**src/rtl/pwm_deadtime_gen.sv**
```systemverilog
// -----------------------------------------------------------------------------
// pwm_deadtime_gen
//
// Purpose
//   Drives one half-bridge leg from the free-running gate-driver timer count.
//   The count is compared against a double-buffered duty value. The result
//   then passes through a five-state dead-time FSM. The high-side and
//   low-side gate enables that come out are complementary and are never
//   asserted together.
//
// Parameters
//   N     width of the timer count and of the duty value
//   DT_W  width of dead_time_clks
//
// Ports
//   clk             in   1     system clock
//   reset           in   1     asynchronous, active-high reset
//   cnt             in   N     free-running timer count, wraps 2^N-1 -> 0
//   enable          in   1     1 = run, 0 = both gates off
//   duty_in         in   N     new duty value, in counts
//   duty_wr         in   1     1-clk pulse, loads duty_in into the pending register
//   dead_time_clks  in   DT_W  dead time in clocks (0 behaves as 1)
//   hs_gate         out  1     high-side gate enable (registered)
//   ls_gate         out  1     low-side gate enable (registered)
//   period_tick     out  1     1-clk pulse, one cycle after cnt == 2^N-1
//   state           out  3     FSM state, for debug
//   fault           in   1     [FAULT_LATCH_EN] asynchronous fault from the driver
//   fault_clr       in   1     [FAULT_LATCH_EN] 1-clk clear pulse
//   fault_latched   out  1     [FAULT_LATCH_EN] sticky fault flag
//
// Configuration
//   FAULT_LATCH_EN  When defined, a two-flop synchronised fault input latches
//                   a sticky flag and holds the FSM in OFF until it is
//                   cleared. When undefined, the fault ports do not exist.
// -----------------------------------------------------------------------------
module pwm_deadtime_gen #(
    parameter int N    = 13,
    parameter int DT_W = 8
) (
    input  logic            clk,
    input  logic            reset,
    input  logic [N-1:0]    cnt,
    input  logic            enable,
    input  logic [N-1:0]    duty_in,
    input  logic            duty_wr,
    input  logic [DT_W-1:0] dead_time_clks,
`ifdef FAULT_LATCH_EN
    input  logic            fault,
    input  logic            fault_clr,
    output logic            fault_latched,
`endif
    output logic            hs_gate,
    output logic            ls_gate,
    output logic            period_tick,
    output logic [2:0]      state
);

    typedef enum logic [2:0] {
        ST_OFF   = 3'd0,
        ST_DT_HS = 3'd1,
        ST_HS_ON = 3'd2,
        ST_DT_LS = 3'd3,
        ST_LS_ON = 3'd4
    } state_t;

    // -------------------------------------------------------------------------
    // Registers and combinational nets
    // -------------------------------------------------------------------------
    logic [N-1:0]    r_duty_pend;
    logic [N-1:0]    r_duty_act;
    logic            r_raw_q;
    logic [DT_W-1:0] r_dt_cnt;
    state_t          r_state;
    logic            r_hs_gate;
    logic            r_ls_gate;
    logic            r_period_tick;

    logic            w_wrap;
    logic            w_raw;
    logic [DT_W-1:0] w_dt_load;
    logic            w_fault_block;
    logic            w_force_off;
    state_t          w_state_nxt;
    logic [DT_W-1:0] w_dt_cnt_nxt;

    // -------------------------------------------------------------------------
    // Duty double buffer and comparator
    // -------------------------------------------------------------------------
    assign w_wrap = (cnt == {N{1'b1}});
    assign w_raw  = (cnt < r_duty_act);

    // NOTE: sequential state uses non-blocking assignments. Because of this,
    // r_duty_act picks up the *old* r_duty_pend when duty_wr and the wrap
    // happen in the same cycle, and the new value waits for the next wrap.
    always_ff @(posedge clk or posedge reset) begin
        if (reset) begin
            r_duty_pend   <= '0;
            r_duty_act    <= '0;
            r_raw_q       <= 1'b0;
            r_period_tick <= 1'b0;
        end else begin
            if (duty_wr) begin
                r_duty_pend <= duty_in;
            end
            if (w_wrap) begin
                r_duty_act <= r_duty_pend;
            end
            r_raw_q       <= w_raw;
            r_period_tick <= w_wrap;
        end
    end

    // -------------------------------------------------------------------------
    // Optional fault latch
    // -------------------------------------------------------------------------
`ifdef FAULT_LATCH_EN
    logic r_fault_meta;
    logic r_fault_sync;
    logic r_fault_latched;

    always_ff @(posedge clk or posedge reset) begin
        if (reset) begin
            r_fault_meta    <= 1'b0;
            r_fault_sync    <= 1'b0;
            r_fault_latched <= 1'b0;
        end else begin
            r_fault_meta <= fault;
            r_fault_sync <= r_fault_meta;
            // A clear request is honoured only once the synchronised fault
            // has gone away; otherwise the fault keeps the flag set.
            if (r_fault_sync) begin
                r_fault_latched <= 1'b1;
            end else if (fault_clr) begin
                r_fault_latched <= 1'b0;
            end
        end
    end

    // The first synchronised fault cycle already forces OFF, before the
    // sticky flag itself is visible.
    assign w_fault_block = r_fault_sync | r_fault_latched;
    assign fault_latched = r_fault_latched;
`else
    assign w_fault_block = 1'b0;
`endif

    assign w_force_off = !enable || w_fault_block;

    // Dead-time reload value. A setting of 0 behaves as 1 clock. The value is
    // only sampled here, on entry to a DT state.
    assign w_dt_load = (dead_time_clks == '0) ? '0 : dead_time_clks - DT_W'(1);

    // -------------------------------------------------------------------------
    // Dead-time FSM: next-state logic
    // -------------------------------------------------------------------------
    // NOTE: every signal driven in this always_comb block is given a default
    // first, so no path through it can infer a latch.
    always_comb begin
        w_state_nxt  = r_state;
        w_dt_cnt_nxt = r_dt_cnt;

        if (w_force_off) begin
            w_state_nxt = ST_OFF;
        end else begin
            unique case (r_state)
                ST_OFF: begin
                    w_state_nxt  = r_raw_q ? ST_DT_HS : ST_DT_LS;
                    w_dt_cnt_nxt = w_dt_load;
                end
                ST_DT_HS: begin
                    if (!r_raw_q) begin
                        // The high request ended before the dead time ran out,
                        // so the glitch is swallowed and we turn around.
                        w_state_nxt  = ST_DT_LS;
                        w_dt_cnt_nxt = w_dt_load;
                    end else if (r_dt_cnt == '0) begin
                        w_state_nxt = ST_HS_ON;
                    end else begin
                        w_dt_cnt_nxt = r_dt_cnt - DT_W'(1);
                    end
                end
                ST_HS_ON: begin
                    if (!r_raw_q) begin
                        w_state_nxt  = ST_DT_LS;
                        w_dt_cnt_nxt = w_dt_load;
                    end
                end
                ST_DT_LS: begin
                    if (r_raw_q) begin
                        w_state_nxt  = ST_DT_HS;
                        w_dt_cnt_nxt = w_dt_load;
                    end else if (r_dt_cnt == '0) begin
                        w_state_nxt = ST_LS_ON;
                    end else begin
                        w_dt_cnt_nxt = r_dt_cnt - DT_W'(1);
                    end
                end
                ST_LS_ON: begin
                    if (r_raw_q) begin
                        w_state_nxt  = ST_DT_HS;
                        w_dt_cnt_nxt = w_dt_load;
                    end
                end
                default: begin
                    w_state_nxt = ST_OFF;
                end
            endcase
        end
    end

    // -------------------------------------------------------------------------
    // Dead-time FSM: state register and registered gate decode
    // -------------------------------------------------------------------------
    // The gates are decoded from the next state, so each gate flop always
    // equals (state == *_ON) in the same cycle. Both gates come from one
    // state register, so they can never be high together. The asynchronous
    // reset drops both gates at once.
    always_ff @(posedge clk or posedge reset) begin
        if (reset) begin
            r_state   <= ST_OFF;
            r_dt_cnt  <= '0;
            r_hs_gate <= 1'b0;
            r_ls_gate <= 1'b0;
        end else begin
            r_state   <= w_state_nxt;
            r_dt_cnt  <= w_dt_cnt_nxt;
            r_hs_gate <= (w_state_nxt == ST_HS_ON);
            r_ls_gate <= (w_state_nxt == ST_LS_ON);
        end
    end

    assign hs_gate     = r_hs_gate;
    assign ls_gate     = r_ls_gate;
    assign period_tick = r_period_tick;
    assign state       = r_state;

endmodule

```
**config.mk**
```make
export PLATFORM = ihp-sg13g2
export DESIGN_NAME = pwm_deadtime_gen
export DESIGN_NICKNAME = d
export VERILOG_FILES = /design/src/rtl/pwm_deadtime_gen.sv
export SDC_FILE = /design/constraint.sdc
export NUM_CORES = 1
export LEC_CHECK = 0
export BUFFER_PORTS_ARGS = -buffer_cell sg13g2_buf_2
export CORE_ASPECT_RATIO = 2
export CORE_MARGIN = 20
export CORE_UTILIZATION = 25
export CTS_CLUSTER_SIZE = 5
export DETAILED_ROUTE_END_ITERATION = 10
export SKIP_LAST_GASP = 1
export SLEW_MARGIN = 20
export SYNTH_ARGS = -nofsm -noshare
export SYNTH_HDL_FRONTEND = slang
export SYNTH_SLANG_ARGS = --single-unit
```
**constraint.sdc**
```tcl
create_clock -name clk -period 1.74 [get_ports clk]
set_input_delay 0.348 -clock clk [delete_from_list [all_inputs] [get_ports clk]]
set_output_delay 0.348 -clock clk [all_outputs]
set_load 0.01 [all_outputs]
```
=== Word-level counts from Yosys, hierarchy flattened ===
Index checks and enable logic that the tools add are counted.

* Register bits after elaboration: 41
* Input bits: 38

* Reductions and logical operators: 5
* Add/sub/neg operators: 2
* Multiplexer cells: 16
* Magnitude comparators: 1
* Equal/unequal tests: 9

{| class="wikitable"
|+ Operators by type and width
! cell !! count
|-
| $mux W8 || 6
|-
| $pmux W8 S5 || 1
|-
| $mux W3 || 7
|-
| $logic_not A8 Y1 || 2
|-
| $sub A8 B1 Y8 const B || 2
|-
| $pmux W3 S5 || 1
|-
| $eq A13 B13 Y1 const B || 1
|-
| $lt A13 B13 Y1 || 1
|-
| $eq A3 B2 Y1 const B || 3
|-
| $eq A3 B3 Y1 const B || 2
|-
| $reduce_bool A5 Y1 || 1
|-
| $ne A2 B2 Y1 const B || 2
|-
| $reduce_and A4 Y1 || 1
|-
| $eq A3 B1 Y1 const B || 1
|-
| $logic_not A3 Y1 || 1
|-
| $mux W2 || 1
|}

=== Logic depth before layout (Yosys ltp) ===
Gate-level depths: netlist of run 1.

* Depth after elaboration: 6
* Mapped depth: 7
* Depth with buffers taken out: 5

=== Worst setup path before layout of run 1 ===
No wires, ideal clock.

* Path type: input to register
* Start point: in cnt[3]
* End point: reg r_duty_act[12]
* Stages on the path: 5
* Arrival: 1.115 ns
* Setup slack: 0.504 ns
* Library setup time: 0.122 ns
* Cells stage by stage: nand4_1 -> nor4_1 -> buf_2 -> buf_1 -> mux2_1

* Cells in the longest elaborated chain, start to end: 1

{| class="wikitable"
|+ RTL lines
! element !! RTL line !! source
|-
| from (decl) || 42 || <nowiki>input logic [N-1:0] cnt,</nowiki>
|-
| $eq A13 B13 Y1 || 89 || <nowiki>assign w_wrap = (cnt == {N{1'b1}});</nowiki>
|-
| named net w_wrap || 78 || <nowiki>logic w_wrap;</nowiki>
|-
| to (signal assigned) || 106 || <nowiki>r_duty_act <= r_duty_pend;</nowiki>
|-
| to (decl) || 70 || <nowiki>logic [N-1:0] r_duty_act;</nowiki>
|}

The timed path passes the listed nets, and every way through them passes these cells.
A chain may end at the register's enable or synchronous reset.

=== Final worst setup path of run 1 ===
* Start point: reg r_dt_cnt[1]
* End point: reg r_state[1] (netlist: state[1])

* Cells in the longest elaborated chain, start to end: 5

{| class="wikitable"
|+ RTL lines
! element !! RTL line !! source
|-
| from (decl) || 72 || <nowiki>logic [DT_W-1:0] r_dt_cnt;</nowiki>
|-
| from (signal assigned) || 226 || <nowiki>r_dt_cnt <= w_dt_cnt_nxt;</nowiki>
|-
| $logic_not A8 Y1 * || 176, 192 ||
|-
| $mux W3 (on tied branches) || 192, 176 ||
|-
| $mux W3 (on tied branches) || 189, 171 ||
|-
| $pmux W3 S5 * || 165 || <nowiki>unique case (r_state)</nowiki>
|-
| $mux W3 * || 162 || <nowiki>if (w_force_off) begin</nowiki>
|-
| named net w_state_nxt[1] || 83 || <nowiki>state_t w_state_nxt;</nowiki>
|-
| to (signal assigned) || 225 || <nowiki>r_state <= w_state_nxt;</nowiki>
|-
| to (decl) || 73 || <nowiki>state_t r_state;</nowiki>
|}

The timed path passes the listed nets; every way through them passes the cells marked *.

==> key figures, run 1 <==
STA
  – Fin. Hold Viols: 0
  – Final min period: 1420 ps
  – Slew @ Worst Pin: 446 ps
  – Period utilization: 81.6%
  – Clock Skews: 3.59 ps
  – Final Setup Violations: 0
  – Max-slew violation count: 0
  – Hold Slack: 278 ps
  – Slew margin rel.: 82.2%
  – Max Clk Rate: 705 MHz
  – RSZ-0062 raised after global routing: no
  – Max-fanout violation count: 0
  – Setup TNS Final: 0 ps

Setup path
  – Critical Path Fanout Max: 7
  – Req. time, crit path: 1770 ps
  – CP Launch Type: register
  – Crit path cell chain: or4_2 -> nor4_2 -> mux2_2 -> a221oi_1
  – WP data arrival: 1450 ps
  – Critical Path Slowest Stage Cell: nor4_2
  – Crit path kind: register to register
  – Crit path capture type: register
  – Slowest stage delay, CP: 390 ps

Power and ir drop
  – Pwr dens: 494 nW/µm²
  – Switch share: 18.0%
  – Leak: 665 nW
  – Internal Power: 1.81 mW
  – Clk pwr share: 27.7%
  – Comb pwr share: 10.4%
  – VDD IR-drop max: 3.56 mV
  – Sequential group share of total power: 61.8%
  – P_sw: 399 µW

Drt
  – Via count: 1666
  – Vias per cell: 6.04
  – DRT Pass-1 Iters: 4
  – Iteration-0 DRC Markers: 114
  – # DRC: 0
  – DR WL/cell: 27.1 µm
  – Routed Antenna Nets: 0
  – Routed WL: 7480 µm

Global routing
  – Largest net degree at the start of global routing: 9
  – First-pass GRT wire length: 11300 µm
  – Initial antenna violation count: 0
  – GRT overflow: 0
  – Vias in the first global route: 1694
  – All-Layer GR Usage: 3.92%

Finish
  – Fin area: 4480 µm²
  – Commonest non-fill, non-tap cell in the layout: buf_2
  – Ratio of cells with drive above 1 in the final layout: 21.4%
  – Final Util: 30.3%
  – Multi-input logic area: 1720 µm²
  – Commonest non-fill, non-tap cells in the layout: buf_2, dfrbpq_1, o21ai_1, mux2_1, nor2b_1
  – Fillers: 981
  – Antenna diode count: 0
  – Area growth syn-to-layout: 17.8%
  – # nets final: 316
  – Reg area: 1960 µm²

Die
  – Number of I/O pins: 44
  – Die W: 127 µm
  – Effective utilization at floorplan: 25.7%
  – Die extent in y: 214 µm
  – # rows: 45
  – TAP cells: 0
  – DIE AREA: 27300 µm²
  – CORE AREA: 14800 µm²

Clock tree
  – Cts repair resizes: 0
  – Clock tree buffer depth: 2
  – Root Driver: buf_8
  – Latest clock arrival within the worst-skew pair: 170 ps
  – CTS tree: done
  – # hold bufs at CTS: 0
  – H-tree depth: 3
  – Post-CTS Setup Bufs: 0
  – Clock Pin Slew Worst Setup and Hold Paths: 30 ps
  – CTS Sinks: 40
  – TritonCTS buffer count: 9

Logic synthesis
  – Post-synthesis sequential area ratio: 51.5%
  – Synth warn: 1
  – Post-Syn Nets: 252
  – Largest cells by area after synthesis: dfrbpq_1, mux2_1, o21ai_1, nor2b_1, a22oi_1
  – Cell taking the most area after synthesis: dfrbpq_1
  – Synth top area share: 51.5%
  – Syn avg cell area: 17.8 µm²
  – Gate Count Post-Synth: 214
  – Post-Syn Area: 3800 µm²
  – Netlist cell types: 30
  – Number of synthesized register bits: 40

Place
  – Number of port buffers: 43
  – GPL Wtd Cong: 0.523
  – Placed instance area: 4270 µm²
  – Detailed Place HPWL: 6210 µm

Hold path
  – Type of the most critical hold path: register to register

Flow run
  – Maxcap violations: 0

Status
  – Status: finished clean
-- registers in the layout, indices dropped and copies added (netlist names) --
register,flops
r_raw_q,1
r_dt_cnt,8
r_duty_act,13
state,2
ls_gate,1
r_duty_pend,13
period_tick,1
hs_gate,1
-- power by group through the flow --
stage / Clock (mW) / Sequential [mW] / Combinational [mW]
after CTS: 0.631 / 1.37 / 0.231
after floorplan: 0 / 1.37 / 0.150
final: 0.613 / 1.37 / 0.231
after detailed placement: 0 / 1.38 / 0.231
after global placement: 0 / 1.38 / 0.227
after global routing: 0.664 / 1.38 / 0.253
-- worst max-delay path, delay by kind of cell (launching register included) --
family           cells  cell delay, ps
flip-flops           1             210
AND/OR/NAND/NOR      2             680
multiplexers         1             270
AO/OA/AOI/OAI        1             120
-- cell usage after synthesis --
master	instances
a21o_1	3
a21oi_1	2
a221oi_1	6
a22oi_1	9
and2_1	2
and3_1	1
and4_1	1
buf_1	6
buf_2	1
dfrbpq_1	40
inv_1	14
mux2_1	23
mux2_2	1
nand2_1	9
nand2b_1	9
nand3_1	3
nand4_1	5
nor2_1	12
nor2_2	1
nor2b_1	16
nor3_1	8
nor4_1	4
nor4_2	1
o21ai_1	26
or2_1	2
or2_2	1
or4_1	2
or4_2	1
xnor2_1	3
xor2_1	2
-- per-stage QoR --
step | instances | worst slack (ps) | total power, mW
floorplan | 214 | 488 | 1.52
global placement | 267 | 342 | 1.60
detailed placement | 267 | 307 | 1.61
CTS | 276 | 340 | 2.23
global route | 276 | 270 | 2.29
finish | 276 | 321 | 2.21
-- kinds of logic (layout without fill, tap and decap cells) --
group / count (synthesis) / after routing / synth area share, %
AO/OA/AOI/OAI: 46 / 46 / 12.5
XOR/XNOR: 5 / 5 / 1.91
buffers and inverters: 21 / 83 / 3.39
flip-flops: 40 / 40 / 51.5
multiplexers: 24 / 24 / 11.5
AND/OR/NAND/NOR: 78 / 78 / 19.2
-- cell type report --
type,instances,share of cell area (%)
multi-input cells,153,38.3
flip-flops and latches,40,43.7
inverters,14,1.70
repair buffers,60,11.5
clock buffers,9,4.74
-- final timing paths --
check / depth (start not counted) / end / slack, ps / start
max: 4 / state[1] / 320 / r_dt_cnt[1]
min: 2 / r_duty_act[9] / 280 / r_duty_pend[9]
max reg2reg: 4 / state[1] / 320 / r_dt_cnt[1]
min reg2reg: 2 / r_duty_act[9] / 280 / r_duty_pend[9]
max in group asynchronous: 4 / r_dt_cnt[5] / 810 / reset
min in group asynchronous: 2 / r_duty_pend[11] / 480 / reset
-- metal layers --
| layer | part of all wire (%) | wire [µm] | global-route usage (%) |
|---|---|---|---|
| Metal5 | 0 | 0 | 0 |
| Metal4 | 0.92 | 69 | 0 |
| Metal3 | 44 | 3300 | 6.03 |
| Metal2 | 55 | 4100 | 10.1 |
Note: power is estimated with default switching activity, not from simulation.
==> run 2, diff against run 1 <==
- clock period: 1.74 -> 1.5 ns (I/O delays scaled with it)
==> run 2 against run 1 <==
Non-clock buffer count grew 4. Clock-buffer cell count is the same. Worst hold slack gained 6.6 ps. Via count grew 3.8%. Die area is the same.
==> key figures, run 2 (synthesized netlist as in run 1, its figures left out) <==
Die
  – Number of I/O pins: 44 (unchanged)
  – CORE AREA: 14800 µm² (unchanged)
  – TAP cells: 0 (unchanged)
  – Die extent in y: 214 µm (unchanged)
  – # rows: 45 (unchanged)
  – Die W: 127 µm (unchanged)
  – DIE AREA: 27300 µm² (unchanged)
  – Effective utilization at floorplan: 25.7% (unchanged)

Finish
  – Commonest non-fill, non-tap cells in the layout: buf_2, dfrbpq_1, o21ai_1, mux2_1, buf_1 (was buf_2, dfrbpq_1, o21ai_1, mux2_1, nor2b_1)
  – Final Util: 30.6% (was 30.3%)
  – # nets final: 320 (was 316)
  – Fillers: 1025 (was 981)
  – Ratio of cells with drive above 1 in the final layout: 21.4% (about the same)
  – Area growth syn-to-layout: 18.7% (was 17.8%)
  – Commonest non-fill, non-tap cell in the layout: buf_2 (unchanged)
  – Antenna diode count: 0 (unchanged)
  – Largest registers: r_duty_act: 13 flops, r_duty_pend: 13 flops, r_dt_cnt: 8 flops (unchanged)

STA
  – Slew @ Worst Pin: 256 ps (was 446 ps)
  – RSZ-0062 raised after global routing: no (unchanged)
  – Final min period: 1290 ps (was 1420 ps)
  – Setup TNS Final: 0 ps (unchanged)
  – Period utilization: 86.1% (was 81.6%)
  – Fin. Hold Viols: 0 (unchanged)
  – Max-fanout violation count: 0 (unchanged)
  – Max Clk Rate: 774 MHz (was 705 MHz)
  – Slew margin rel.: 89.8% (was 82.2%)
  – Final Setup Violations: 0 (unchanged)
  – Clock Skews: 1.13 ps (was 3.59 ps)
  – Max-slew violation count: 0 (unchanged)

Drt
  – DR WL/cell: 27.7 µm (was 27.1 µm)
  – DRT Pass-1 Iters: 4 (unchanged)
  – Routed WL: 7760 µm (was 7480 µm)
  – # DRC: 0 (unchanged)
  – Vias per cell: 6.18 (was 6.04)
  – Iteration-0 DRC Markers: 65 (was 114)
  – Routed Antenna Nets: 0 (unchanged)
  – Via count: 1730 (was 1666)

Power and ir drop
  – VDD IR-drop max: 3.93 mV (was 3.56 mV)
  – Pwr dens: 572 nW/µm² (was 494 nW/µm²)
  – Leak: 654 nW (was 665 nW)

Setup path
  – WP data arrival: 1330 ps (was 1450 ps)
  – Crit path kind: register to register (unchanged)
  – R2R Setup Slk: 210 ps (was 320 ps)
  – CP Launch Type: register (unchanged)
  – Critical Path Fanout Max: 8 (was 7)
  – Crit path capture type: register (unchanged)
  – Req. time, crit path: 1540 ps (was 1770 ps)

Global routing
  – First-pass GRT wire length: 11800 µm (was 11300 µm)
  – Initial antenna violation count: 0 (unchanged)
  – Largest net degree at the start of global routing: 9 (unchanged)
  – All-Layer GR Usage: 4.06% (was 3.92%)
  – Vias in the first global route: 1774 (was 1694)
  – GRT overflow: 0 (unchanged)

Clock tree
  – Cts repair resizes: 0 (unchanged)
  – Root Driver: buf_8 (unchanged)
  – TritonCTS buffer count: 9 (unchanged)
  – # hold bufs at CTS: 0 (unchanged)
  – H-tree depth: 3 (unchanged)
  – Clock Pin Slew Worst Setup and Hold Paths: 30 ps (about the same)
  – Clock tree buffer depth: 2 (unchanged)
  – CTS tree: done (unchanged)
  – Latest clock arrival within the worst-skew pair: 170 ps (about the same)
  – CTS Sinks: 40 (unchanged)
  – Post-CTS Setup Bufs: 0 (unchanged)

Place
  – Detailed Place HPWL: 6310 µm (was 6210 µm)
  – Number of port buffers: 43 (unchanged)
  – GPL Wtd Cong: 0.533 (was 0.523)

Hold path
  – Type of the most critical hold path: register to register (unchanged)

Status
  – Status: finished clean (unchanged)

Flow run
  – Maxcap violations: 0 (unchanged)
==> run 2: cell types whose count changed in the layout (fill, tap and decap cells not counted) <==
cell | previous run | this run
buf_4 | 0 | 1
buf_1 | 15 | 18
==> run 2: final cells by class <==
type / instances / area [µm²] / share of cell area [%]
clock buffer: 9 / 212 / 4.70
inverter: 14 / 76.2 / 1.69
sequential: 40 / 1960 / 43.4
timing repair buffer: 64 / 553 / 12.2
multi-input combinational: 153 / 1720 / 38.0
==> run 2: worst paths after layout <==
kind                           startpoint              to  depth (start not counted)
setup reg to reg                  r_raw_q     r_dt_cnt[4]                          7
setup / recovery                  r_raw_q     r_dt_cnt[4]                          7
hold / removal             r_duty_pend[8]   r_duty_act[8]                          2
max in group asynchronous           reset   r_duty_act[5]                          4
min in group asynchronous           reset  r_duty_act[11]                          2
hold reg to reg            r_duty_pend[8]   r_duty_act[8]                          2
==> run 2: layer usage <==
metal | up-vias | wire length [µm] | share of wire [%] | track usage (%)
Metal1 | 936 | - | - | -
Metal2 | 772 | 4150 | 53 | 10.4
Metal3 | 22 | 3500 | 45 | 6.35
Metal4 | 0 | 107 | 1.4 | 0
Metal5 | - | 0 | 0 | 0
==> run 2: critical path, stage by stage (launching register included) <==
cell and delay [ps]:
dfrbpq_1 260, xor2_1 220, nand2_1 180, buf_1 190, buf_1 110, nor2_1 90, o21ai_1 70, o21ai_1 40
==> run 2: per-stage QoR <==
step	hold WS (ps)	setup WS, ps	instance area, µm²	total power [mW]	std cells
finish	285	208	4520	2.58	280
global route	301	70.1	4520	2.68	280
global placement	278	135	4310	1.86	271
CTS	291	215	4520	2.61	280
floorplan	262	296	3800	1.76	214
detailed placement	282	78.9	4310	1.88	271
==> run 2: where the power goes <==
part           switching [mW]  total [mW]  internal (mW)
Clock                   0.276       0.716          0.440
Sequential             0.0521        1.59           1.54
Combinational           0.148       0.280          0.133
==> run 3, diff against run 2 <==
- ABC_CLOCK_PERIOD_IN_PS: unset -> 1500
- CORE_UTILIZATION: 25 -> 39
- SLEW_MARGIN: 20 -> unset
==> run 3 against run 2 <==
Wire length fell by 3.9%. Die area decreased by 28%. Total power shrank 11%. Critical path depth is 3 lower. Non-clock buffer count is 1 lower. Clock-buffer cell count stayed put. Sequential cell count did not move.
==> key figures, run 3 (synthesized netlist as in run 1, its figures left out) <==
Status
  – Status: finished clean (unchanged)

STA
  – Max-fanout violation count: 0 (unchanged)
  – Clock Skews: 7.54 ps (was 1.13 ps)
  – Slew margin rel.: 86.0% (was 89.8%)
  – Setup TNS Final: 0 ps (unchanged)
  – Worst setup margin: 134 ps (was 208 ps)
  – Fin. Hold Viols: 0 (unchanged)
  – Final Setup Violations: 0 (unchanged)
  – RSZ-0062 raised after global routing: no (unchanged)
  – Slew @ Worst Pin: 350 ps (was 256 ps)
  – Max Clk Rate: 732 MHz (was 774 MHz)
  – Final min period: 1370 ps (was 1290 ps)
  – Max-slew violation count: 0 (unchanged)
  – Period utilization: 91.1% (was 86.1%)

Setup path
  – R2R cell count: 4 (was 7)
  – CP Launch Type: register (unchanged)
  – WP data arrival: 1450 ps (was 1330 ps)
  – Critical Path Fanout Max: 6 (was 8)
  – Req. time, crit path: 1580 ps (was 1540 ps)
  – Crit path kind: register to register (unchanged)
  – Crit path capture type: register (unchanged)

Finish
  – Multi-input logic area: 1720 µm² (unchanged)
  – Finished Layout Cells: 279 (was 280)
  – Commonest non-fill, non-tap cell in the layout: buf_2 (unchanged)
  – Largest registers: r_duty_act: 13 flops, r_duty_pend: 13 flops, r_dt_cnt: 8 flops (unchanged)
  – Final Util: 47.0% (was 30.6%)
  – Reg area: 1960 µm² (unchanged)
  – # nets final: 319 (was 320)
  – Commonest non-fill, non-tap cells in the layout: buf_2, dfrbpq_1, o21ai_1, mux2_1, nor2b_1 (was buf_2, dfrbpq_1, o21ai_1, mux2_1, buf_1)
  – Fillers: 591 (was 1025)
  – Area growth syn-to-layout: 16.9% (was 18.7%)
  – Ratio of cells with drive above 1 in the final layout: 22.6% (was 21.4%)
  – Antenna diode count: 0 (unchanged)

Drt
  – Via count: 1756 (was 1730)
  – Routed Antenna Nets: 0 (unchanged)
  – Routed WL: 7460 µm (was 7760 µm)
  – # DRC: 0 (unchanged)
  – Iteration-0 DRC Markers: 102 (was 65)
  – DRT Pass-1 Iters: 4 (unchanged)
  – Vias per cell: 6.29 (was 6.18)
  – DR WL/cell: 26.7 µm (was 27.7 µm)

Die
  – Effective utilization at floorplan: 40.2% (was 25.7%)
  – Die W: 110 µm (was 127 µm)
  – # rows: 36 (was 45)
  – TAP cells: 0 (unchanged)
  – CORE AREA: 9470 µm² (was 14800 µm²)
  – Number of I/O pins: 44 (unchanged)
  – Die extent in y: 180 µm (was 214 µm)
  – DIE AREA: 19700 µm² (was 27300 µm²)

Clock tree
  – # hold bufs at CTS: 0 (unchanged)
  – CTS tree: done (unchanged)
  – Clock tree buffer depth: 2 (unchanged)
  – CTS Sinks: 40 (unchanged)
  – TritonCTS buffer count: 9 (unchanged)
  – Post-CTS Setup Bufs: 0 (unchanged)
  – H-tree depth: 3 (unchanged)
  – Root Driver: buf_4 (was buf_8)
  – Latest clock arrival within the worst-skew pair: 230 ps (was 170 ps)
  – Clock Pin Slew Worst Setup and Hold Paths: 50 ps (was 30 ps)
  – Cts repair resizes: 0 (unchanged)

Global routing
  – Largest net degree at the start of global routing: 9 (unchanged)
  – First-pass GRT wire length: 11600 µm (was 11800 µm)
  – All-Layer GR Usage: 5.61% (was 4.06%)
  – Vias in the first global route: 1711 (was 1774)
  – GRT overflow: 0 (unchanged)
  – Initial antenna violation count: 0 (unchanged)

Place
  – Number of port buffers: 43 (unchanged)
  – Post-placement setup slack: 82.9 ps (was 78.9 ps)
  – Detailed Place HPWL: 6060 µm (was 6310 µm)
  – Placed cells: 270 (was 271)
  – GPL Wtd Cong: 0.496 (was 0.533)

Flow run
  – Maxcap violations: 0 (unchanged)

Power and ir drop
  – Leak: 330 nW (was 654 nW)
  – Pwr dens: 519 nW/µm² (was 572 nW/µm²)
  – VDD IR-drop max: 3.13 mV (was 3.93 mV)
  – Total power: 2.31 mW (was 2.58 mW)

Hold path
  – Cell depth of the worst hold path: 3 (was 2)
  – Type of the most critical hold path: primary input to register (was register to register)
-- run 3: path summary, 6_finish.rpt --
| path | from | end | slack, ps |
|---|---|---|---|
| worst max-delay path | r_dt_cnt[1] | state[1] | 130 |
| worst min-delay path | enable | ls_gate | 260 |
| worst max register to register | r_dt_cnt[1] | state[1] | 130 |
| worst min register to register | r_duty_pend[10] | r_duty_act[10] | 290 |
| max in group asynchronous | reset | r_duty_act[0] | 750 |
| min in group asynchronous | reset | r_duty_pend[8] | 460 |
-- run 3: critical path, stage by stage (launching register included) --
cell and delay [ps]:
dfrbpq_1 210, or4_2 290, nor4_2 320, mux2_2 250
a221oi_1 140
-- run 3: final cells by class --
type                            count  share of cell area [%]
Clock buffer                        9                    2.94
Inverter                           14                    1.71
Multi-Input combinational cell    153                    38.6
Sequential cell                    40                    44.0
Timing Repair Buffer               63                    12.7
-- run 3: per-stage QoR --
| stage | hold WS (ps) | area, µm² |
|---|---|---|
| after global placement | 277 | 4320 |
| after detailed placement | 282 | 4320 |
| after floorplan | 262 | 3800 |
| after global routing | 238 | 4450 |
| after CTS | 250 | 4450 |
| final | 258 | 4450 |
-- run 3: report_power, final --
part	internal [mW]	switching, mW
combinational	0.134	0.139
clock	0.220	0.235
sequential	1.53	0.0518
total	1.88	0.426
-- run 3: routing by layer --
layer / vias up / wire [µm] / global-route usage [%] / share of wire (%)
Metal3: 28 / 2660 / 6.92 / 36
Metal4: 0 / 139 / 0 / 1.9
Metal5: - / 0 / 0 / 0
Metal2: 798 / 4660 / 17.1 / 62
Metal1: 930 / - / - / -
